===== config.mk =====
export PLATFORM = ihp-sg13g2
export DESIGN_NAME = shift_reg_sequencer_flat
export DESIGN_NICKNAME = d
export VERILOG_FILES = /design/src/rtl/sr_seq_pkg.sv /design/src/rtl/shift_reg_sequencer_if.sv /design/src/rtl/sr_seq_bit_counter.sv /design/src/rtl/shift_reg_sequencer.sv /design/src/flat_wrapper.sv
export SDC_FILE = /design/constraint.sdc
export NUM_CORES = 1
export LEC_CHECK = 0
export ABC_AREA = 1
export BUFFER_PORTS_ARGS = -buffer_cell sg13g2_buf_2
export CORE_MARGIN = 25
export CORE_UTILIZATION = 49
export DETAILED_ROUTE_END_ITERATION = 12
export GPL_TIMING_DRIVEN = 0
export PLACE_DENSITY = 0.75
export RECOVER_POWER = 100
export SETUP_SLACK_MARGIN = 0.4
export SYNTH_ARGS = -nofsm -noshare
export SYNTH_HDL_FRONTEND = slang
export SYNTH_SLANG_ARGS = --single-unit
export TNS_END_PERCENT = 10

===== constraint.sdc =====
create_clock -name clk -period 2.1 [get_ports clk]
set_clock_uncertainty 0.2 [all_clocks]
set_input_delay 0.105 -clock clk [delete_from_list [all_inputs] [get_ports clk]]
set_output_delay 0.105 -clock clk [all_outputs]
set_load 0.02 [all_outputs]

===== src/rtl/sr_seq_pkg.sv =====
// sr_seq_pkg: shared encodings for the shift register sequencer
package sr_seq_pkg;
  typedef enum logic [1:0] {OP_NOP = 2'd0, OP_CLEAR = 2'd1, OP_WRITE = 2'd2, OP_READ = 2'd3} op_e;
  typedef enum logic [1:0] {S_IDLE, S_CLEAR, S_WRITE, S_READ} state_e;
  localparam logic DIR_LEFT = 1'b0;
  localparam logic DIR_RIGHT = 1'b1;
endpackage


===== src/rtl/shift_reg_sequencer_if.sv =====
// shift_reg_sequencer_if: command, write/read stream and shift register signals of the sequencer
interface shift_reg_sequencer_if
  import sr_seq_pkg::*;
#(
  parameter int LEN_W = 9
);
  logic cmd_valid, cmd_ready, cmd_dir;
  op_e cmd_op;
  logic [LEN_W-1:0] cmd_len;
  logic s_valid, s_ready, s_data;
  logic m_valid, m_ready, m_data;
  logic sr_en, sr_din, sr_shift_dir, sr_dout;
  modport master (
    output cmd_valid, cmd_op, cmd_dir, cmd_len, s_valid, s_data, m_ready,
    input cmd_ready, s_ready, m_valid, m_data
  );
  modport slave (
    input cmd_valid, cmd_op, cmd_dir, cmd_len, s_valid, s_data, m_ready, sr_dout,
    output cmd_ready, s_ready, m_valid, m_data, sr_en, sr_din, sr_shift_dir
  );
  modport sreg (
    input sr_en, sr_din, sr_shift_dir,
    output sr_dout
  );
endinterface


===== src/rtl/sr_seq_bit_counter.sv =====
// sr_seq_bit_counter: loadable saturating down-counter with zero flag
module sr_seq_bit_counter #(
  parameter int LEN_W = 9
) (
  input  logic             clk,
  input  logic             rst,
  input  logic             load_i,
  input  logic [LEN_W-1:0] load_val_i,
  input  logic             dec_i,
  output logic             zero_o
);
  logic [LEN_W-1:0] cnt_q, cnt_d;
  assign zero_o = cnt_q == '0;
  // load wins over decrement; decrement stops at zero
  always_comb cnt_d = load_i ? load_val_i : (dec_i && !zero_o) ? cnt_q - 1'b1 : cnt_q;
  // count register
  always_ff @(posedge clk) cnt_q <= rst ? '0 : cnt_d;
endmodule


===== src/rtl/shift_reg_sequencer.sv =====
// shift_reg_sequencer: CLEAR/WRITE/READ controller for a SISO shift register; SR_SEQ_PARITY_EN adds a parity output
module shift_reg_sequencer
  import sr_seq_pkg::*;
#(
  parameter int DEPTH = 256,
  parameter int LEN_W = 9
) (
  input  logic                  clk,
  input  logic                  rst,
  shift_reg_sequencer_if.slave  bus,
  output logic                  busy,
  output logic                  done,
  output logic                  err
`ifdef SR_SEQ_PARITY_EN
  ,
  output logic                  parity
`endif
);
  localparam logic [LEN_W-1:0] DEPTH_L = LEN_W'(DEPTH);
  state_e state_q, state_d;
  logic dir_q, pend_q, m_valid_q, m_data_q, done_q, err_q;
  logic accept, len_ok, w_hs, m_hs, rd_issue, dec, fin, cnt_zero, iss_zero;
  assign accept = state_q == S_IDLE && bus.cmd_valid;
  assign len_ok = bus.cmd_len != '0 && bus.cmd_len <= DEPTH_L;
  assign w_hs = state_q == S_WRITE && bus.s_valid;
  assign m_hs = state_q == S_READ && m_valid_q && bus.m_ready;
  assign rd_issue = state_q == S_READ && !pend_q && (!m_valid_q || bus.m_ready) && !iss_zero;
  assign dec = state_q == S_CLEAR || w_hs || m_hs;
  assign fin = dec && cnt_zero;
  // remaining units of work minus one, so the zero flag marks the final one
  sr_seq_bit_counter #(.LEN_W(LEN_W)) u_cnt (
    .clk        (clk),
    .rst        (rst),
    .load_i     (accept),
    .load_val_i ((bus.cmd_op == OP_CLEAR ? DEPTH_L : bus.cmd_len) - 1'b1),
    .dec_i      (dec),
    .zero_o     (cnt_zero)
  );
  // read bits still to be shifted out of the register
  sr_seq_bit_counter #(.LEN_W(LEN_W)) u_iss (
    .clk        (clk),
    .rst        (rst),
    .load_i     (accept),
    .load_val_i (bus.cmd_len),
    .dec_i      (rd_issue),
    .zero_o     (iss_zero)
  );
  // state register
  always_ff @(posedge clk) state_q <= rst ? S_IDLE : state_d;
  // next state: bad lengths and NOP stay idle, last unit of work returns to idle
  always_comb begin
    state_d = state_q;
    if (accept)
      state_d = bus.cmd_op == OP_CLEAR ? S_CLEAR : !len_ok ? S_IDLE :
                bus.cmd_op == OP_WRITE ? S_WRITE : bus.cmd_op == OP_READ ? S_READ : S_IDLE;
    else if (fin)
      state_d = S_IDLE;
  end
  // outputs decoded from state plus the write pass-through
  always_comb begin
    bus.cmd_ready = state_q == S_IDLE;
    busy = state_q != S_IDLE;
    bus.s_ready = state_q == S_WRITE;
    bus.sr_en = state_q == S_CLEAR || w_hs || rd_issue;
    bus.sr_din = state_q == S_WRITE && bus.s_data;
    bus.sr_shift_dir = dir_q;
    bus.m_valid = m_valid_q;
    bus.m_data = m_data_q;
    done = done_q;
    err = err_q;
  end
  // direction latch, read pipeline (issue -> dout registered -> capture) and status pulses
  always_ff @(posedge clk) begin
    if (rst) begin
      dir_q <= DIR_LEFT;
      pend_q <= 1'b0;
      m_valid_q <= 1'b0;
      m_data_q <= 1'b0;
      done_q <= 1'b0;
      err_q <= 1'b0;
    end else begin
      dir_q <= accept ? bus.cmd_dir : dir_q;
      pend_q <= rd_issue;
      m_valid_q <= pend_q || (m_valid_q && !bus.m_ready);
      m_data_q <= pend_q ? bus.sr_dout : m_data_q;
      done_q <= fin;
      err_q <= accept && (bus.cmd_op == OP_WRITE || bus.cmd_op == OP_READ) && !len_ok;
    end
  end
`ifdef SR_SEQ_PARITY_EN
  logic parity_q;
  // running XOR of handshaken bits, restarted by every accepted command
  always_ff @(posedge clk) parity_q <= (rst || accept) ? 1'b0 : parity_q ^ (w_hs && bus.s_data) ^ (m_hs && m_data_q);
  assign parity = parity_q;
`endif
endmodule


===== src/flat_wrapper.sv =====
// flat-port wrapper written by rule: the top's interface ports become plain ports
module shift_reg_sequencer_flat import sr_seq_pkg::*;
#(
  parameter int DEPTH = 256,
  parameter int LEN_W = 9
)
  (clk, rst, busy, done, err, bus_cmd_valid, bus_cmd_op, bus_cmd_dir, bus_cmd_len, bus_s_valid, bus_s_data, bus_m_ready, bus_sr_dout, bus_cmd_ready, bus_s_ready, bus_m_valid, bus_m_data, bus_sr_en, bus_sr_din, bus_sr_shift_dir);
  shift_reg_sequencer_if #(.LEN_W(LEN_W)) bus_i ();
  input  logic clk;
  input  logic rst;
  output logic busy;
  output logic done;
  output logic err;
  input wire logic [$bits(bus_i.cmd_valid)-1:0] bus_cmd_valid;
  input wire logic [$bits(bus_i.cmd_op)-1:0] bus_cmd_op;
  input wire logic [$bits(bus_i.cmd_dir)-1:0] bus_cmd_dir;
  input wire logic [$bits(bus_i.cmd_len)-1:0] bus_cmd_len;
  input wire logic [$bits(bus_i.s_valid)-1:0] bus_s_valid;
  input wire logic [$bits(bus_i.s_data)-1:0] bus_s_data;
  input wire logic [$bits(bus_i.m_ready)-1:0] bus_m_ready;
  input wire logic [$bits(bus_i.sr_dout)-1:0] bus_sr_dout;
  output wire logic [$bits(bus_i.cmd_ready)-1:0] bus_cmd_ready;
  output wire logic [$bits(bus_i.s_ready)-1:0] bus_s_ready;
  output wire logic [$bits(bus_i.m_valid)-1:0] bus_m_valid;
  output wire logic [$bits(bus_i.m_data)-1:0] bus_m_data;
  output wire logic [$bits(bus_i.sr_en)-1:0] bus_sr_en;
  output wire logic [$bits(bus_i.sr_din)-1:0] bus_sr_din;
  output wire logic [$bits(bus_i.sr_shift_dir)-1:0] bus_sr_shift_dir;
  assign bus_i.cmd_valid = bus_cmd_valid;
  assign bus_i.cmd_op = bus_cmd_op;
  assign bus_i.cmd_dir = bus_cmd_dir;
  assign bus_i.cmd_len = bus_cmd_len;
  assign bus_i.s_valid = bus_s_valid;
  assign bus_i.s_data = bus_s_data;
  assign bus_i.m_ready = bus_m_ready;
  assign bus_i.sr_dout = bus_sr_dout;
  assign bus_cmd_ready = bus_i.cmd_ready;
  assign bus_s_ready = bus_i.s_ready;
  assign bus_m_valid = bus_i.m_valid;
  assign bus_m_data = bus_i.m_data;
  assign bus_sr_en = bus_i.sr_en;
  assign bus_sr_din = bus_i.sr_din;
  assign bus_sr_shift_dir = bus_i.sr_shift_dir;
  shift_reg_sequencer #(.DEPTH(DEPTH), .LEN_W(LEN_W)) u_core (.clk(clk), .rst(rst), .bus(bus_i), .busy(busy), .done(done), .err(err));
endmodule

* Word-level counts from Yosys, hierarchy flattened
Index checks and enable logic that the tools add are counted.
Word-level totals: input port bits 19, bits in registers 26, logic and storage cells 65, output and inout port bits 10
Operators by class: $add $sub $neg 3, muxes and demuxes 11, equality and inequality tests 6, reductions and logical operators 35, $lt $le $gt $ge 1
Operators by type and width (number):
- $mux 9 | 5
- $sub 9x1->9 const B | 3
- $logic_not 9->1 | 2
- $logic_and 1x1->1 | 15
- $mux 2 | 6
- $le 9x9->1 const B | 1
- $reduce_bool 9->1 | 1
- $eq 2x2->1 const B | 4
- $reduce_bool 2->1 | 4
- $logic_not 1->1 | 6
- $logic_or 1x1->1 | 6
- $eq 2x1->1 const B | 2
- $logic_not 2->1 | 1

* Longest topological paths before layout
depth in word-level cells 7, gate-level depth with buffers 12, gate-level depth less buffers 12

* Hierarchy
Synthesis repeated with hierarchy kept, for this count alone.
Second synthesis, totals: cells, all modules 264, area total of the unflattened synthesis 3200.6 sq um
Modules (own cells, without submodules):
- sr_seq_bit_counter | cells each 91, times used 2, seq. area each 440.9 sq um, area an instance 1115.9 sq um
- shift_reg_sequencer | cells each 82, times used 1, seq. area each 391.9 sq um, area an instance 968.9 sq um

* Worst setup path before layout
No wires, ideal clock.
path kind flip-flop to flip-flop, start reg u_core.state_q[1], end reg u_core.u_cnt.cnt_q[8], path slack 0.513 ns, library setup time 0.118 ns, buffers on the path 0, required time 1.782 ns, arrival 1.269 ns, clock period less this slack 1.587 ns, cell stages (with the launch flop) 12, path through dfrbpq_1 > nor2_2 > nand2_2 > nand2_1 > nand2_2 > nor2_2 > nand4_1 > nor3_2 > nand2_2 > nand2_1 > nor2b_1 > nor2b_1
On the way: elaborated cells on any way between the ends 13, those cells by class eq/ne (3); mux (1); reduce/logical (9)
RTL lines:
- start: declaration | RTL line shift_reg_sequencer.sv:20 | state_e state_q, state_d;
- start signal: assignment | RTL line shift_reg_sequencer.sv:49 | always_ff @(posedge clk) state_q <= rst ? S_IDLE : state_d;
- $logic_not 2->1 (*)
- net bus_cmd_ready | RTL line flat_wrapper.sv:22 | output wire logic [$bits(bus_i.cmd_ready)-1:0] bus_cmd_ready;
- $logic_and 1x1->1 (*) | RTL line shift_reg_sequencer.sv:23 | assign accept = state_q == S_IDLE && bus.cmd_valid;
- $mux 9 / $reduce_bool 2->1 (equally long branches)
- end signal: assignment | RTL line sr_seq_bit_counter.sv:17 | always_ff @(posedge clk) cnt_q <= rst ? '0 : cnt_d;
- end: declaration | RTL line sr_seq_bit_counter.sv:12 | logic [LEN_W-1:0] cnt_q, cnt_d;
Mark *: on every way through the listed nets, which the timed path passes. The rest lies on a longest branch. A chain may end at the register's enable or synchronous reset.

* Worst setup path after layout
start reg u_core.u_iss.cnt_q[2], end reg u_core.u_iss.cnt_q[5]
On the way: word-level cells in the longest chain between the ends 5, elaborated cells on any way between the ends 8, those cells by class add/sub (1); mux (2); reduce/logical (5)
RTL lines (RTL line):
- start: declaration | sr_seq_bit_counter.sv:12
- start signal: assignment | sr_seq_bit_counter.sv:17
- parallel branches: the longest is 5 deep, another holds $sub 9x1->9
Several ways; the timed one is not identified. The select of a mux whose other input is x is not followed.

==> metrics.csv <==
metric,value,unit
site row count,19,
Die Wd,126.7,um
max-fanout violation count,0,
Final Power,1.243,mW
port bufs,27,
status,"finished, final reports clean",
CP Launch Type,register,
Synth Instances,209,
"Setup violations, final",0,
Critical Path RT,1.97,ns
f_max,563.6,MHz
pin count of the biggest net entering global routing,9,
Taps Inserted,0,
Global Route Usage Sum,5.314,%
mux share of post-synthesis cell area,0,%
Layout area overhead,27.48,%
reg2reg path depth,11,
CTS H-tree depth,2,
Starting DRT DRC Count,121,
Max Cap Viol,0,
Psw,293.8,uW
Compound-Gate Fraction of Synth Area,19.74,%
vias in the first global route,1524,
Post-route DRC,0,
Fin Hold WS,0.02763,ns
Gate power share,22.9,%
CTS buffer count,5,
switching power share of the total,23.64,%
clk slew on worst S/H paths,0.05,ns
RSZ-0062 raised after global routing,true,
critical-path maximum fanout,8,
clk root buf,buf_4,
Pleak,125.4,nW
CP arrival,1.65,ns
core area,0.005447,mm^2
CTS tree,built,
Reg-to-Reg End,u_core.u_iss.cnt_q[5]$_SDFFE_PP0P_,
Worst Hold End,u_core.u_iss.cnt_q[4]$_SDFFE_PP0P_,
"most common cell after layout, fill and taps aside",a21oi_1,
DP Area,0.003355,mm^2
"non-filler cells, final",298,
endpoint type of the worst setup path,register,
WHS Path Cells,4,
largest family of logic cells by synthesized area,simple AND/OR/NAND/NOR gates,
reg2reg setup slack,0.33,ns
Final Cell Area,0.003678,mm^2
Inst Count DP,267,
Cell Pwr Density,338.0,mW/mm^2
Worst-Skew Late Latency,0.20,ns
global route overflow,0,
Max Slew Vio Count,0,
Synth Cell Area,0.002885,mm^2
Hold WC Path Type,in -> reg,
Seq pwr share,61.2,%
DRT antenna net count,0,
Die Y,126.7,um
simple-gate portion of the synthesized area,25.10,%
min Tclk post-route,1.774,ns
first-pass GRT wire length,9295,um
Fin Setup TNS,0,ns
ANT cells,0,
cell internal pwr,949.3,uW
Via density,5.208,
final hold violations,0,
fillers,305,
R2R Path Start,u_core.u_iss.cnt_q[2]$_SDFFE_PP0P_,
slew margin rel.,88.70,%
initial antenna violation count,0,
WS Path Type,reg -> reg,
nets,317,
Peak VDD IR,3.868,mV
I/O pins,29,
most frequent cells in the layout,"a21oi_1, inv_1, buf_1, nand2_1, tiehi",
HPWL Detailed,4451,um
XOR/XNOR Fraction of Synth Area,3.019,%
die area,0.01606,mm^2
Synth cell types,27,
vias after detailed routing,1552,
starting density of the core,52.96,%
Placer Congestion,0.4695,
Yosys warning count,1,
register area share after synthesis,44.15,%
clock network fraction of design power,16.0,%
synthesized flop and latch total,26,
routed len/inst,19.76,um
CTS Buffer Depth,2,
Hold Crit Start,bus_cmd_len[4],
period utilisation layout,84.49,%
share of cells above drive strength 1,15.10,%
drt first pass iters,4,
Worst-Margin Slew,0.2834,ns
final WL,5889,um
"Avg Cell Area, Syn",13.80,um^2
Sink Count,26,
[routing by layer]
metal | up-vias | track usage [%] | wire, um
Metal3 | 37 | 6.603 | 1963
Metal1 | 862 | - | -
Metal4 | 2 | 0 | 232
Metal5 | - | 0 | 5
Metal2 | 651 | 15.77 | 3687
[power by group through the flow]
stage	Combinational [mW]	Sequential (mW)	Clock (mW)
2_1_floorplan	0.186	0.764	0
3_3_place_gp	0.240	0.768	0
3_5_place_dp	0.250	0.769	0
4_1_cts	0.271	0.760	0.203
5_1_grt	0.318	0.763	0.222
6_report	0.284	0.760	0.199
[worst max path at each step]
stage,slack (ns),end,start
finish,0.33,u_core.u_iss.cnt_q[5]$_SDFFE_PP0P_,u_core.u_iss.cnt_q[2]$_SDFFE_PP0P_
global route,0.14,u_core.u_iss.cnt_q[7]$_SDFFE_PP0P_,u_core.u_iss.cnt_q[2]$_SDFFE_PP0P_
CTS,0.38,u_core.u_cnt.cnt_q[8]$_SDFFE_PP0P_,u_core.state_q[1]$_SDFFE_PP0P_
detailed placement,0.25,u_core.u_cnt.cnt_q[8]$_SDFFE_PP0P_,u_core.state_q[0]$_SDFFE_PP0P_
global placement,0.38,u_core.u_cnt.cnt_q[8]$_SDFFE_PP0P_,u_core.state_q[1]$_SDFFE_PP0P_
floorplan,0.51,u_core.u_cnt.cnt_q[8]$_SDFFE_PP0P_,u_core.state_q[1]$_SDFFE_PP0P_
[state kept, by name, summed over array words and instances (netlist names)]
register and cells:
u_core.u_cnt.cnt_q 9, u_core.u_iss.cnt_q 9, u_core.state_q 2, u_core.bus.m_data 1, u_core.bus.m_valid 1, u_core.bus.sr_shift_dir 1, u_core.done 1, u_core.err 1
u_core.pend_q 1
[worst max-delay path, cell delays in order (launching register included)]
cell,delay [ns]
dfrbpq_2,0.20
nor3_2,0.12
nand2b_1,0.10
nor2_1,0.11
nand2b_2,0.09
nor2_2,0.10
nand2b_1,0.09
o21ai_1,0.16
nand2_1,0.15
inv_1,0.17
nand2_1,0.08
a21oi_1,0.08
[repair_timing]
action,CTS,global route
hold buffers,11,0
hold endpoints to repair,15,0
setup buffers,4,9
setup endpoints to repair,17,18
gates resized for setup,1,8
pin swaps,1,8
[cells in the mapped netlist, drive strengths merged]
cell type / number / share of area (%)
nor2b: 7 / 2.2
xnor2: 4 / 2.0
dfrbpq: 26 / 44
inv: 29 / 5.7
nand2: 32 / 8.8
a22oi: 6 / 2.3
nor4: 5 / 1.9
o21ai: 22 / 6.9
buf: 5 / 2.1
a21oi: 33 / 11
nor3: 4 / 2.0
xor2: 2 / 1.0
nand4: 1 / 0.38
nand2b: 4 / 1.4
tiehi: 1 / 0.25
nand3b: 1 / 0.44
nor2: 19 / 5.4
and2: 2 / 0.63
nand3: 6 / 1.9
[logic make-up (layout without fill, tap and decap cells)]
kind of cell | after synthesis | count (layout)
AO/OA/AOI/OAI | 61 | 61
XOR/XNOR | 6 | 6
buffers and inverters | 34 | 98
flip-flops | 26 | 26
other | 1 | 26
AND/OR/NAND/NOR | 81 | 81
[stage by stage]
| stage | setup slack, ns | util, % |
|---|---|---|
| floorplan | 0.5131 | - |
| global placement | 0.3819 | 60.79 |
| detailed placement | 0.2484 | 61.59 |
| CTS | 0.3810 | 67.06 |
| global route | 0.1433 | 67.52 |
| finish | 0.3258 | 67.52 |
[layout make-up]
type                       instances  area [um^2]  area share (%)
multi-input combinational        148         1370           37.25
inverter                          29        157.9           4.292
tie                               26        188.7           5.131
timing repair buffer              57        560.7           15.24
sequential                        26         1281           34.83
buffer                             5        36.29          0.9867
clock inverter                     2        10.89          0.2960
clock buffer                       5        72.58           1.973
No activity file was read; power rests on OpenSTA's default activity.
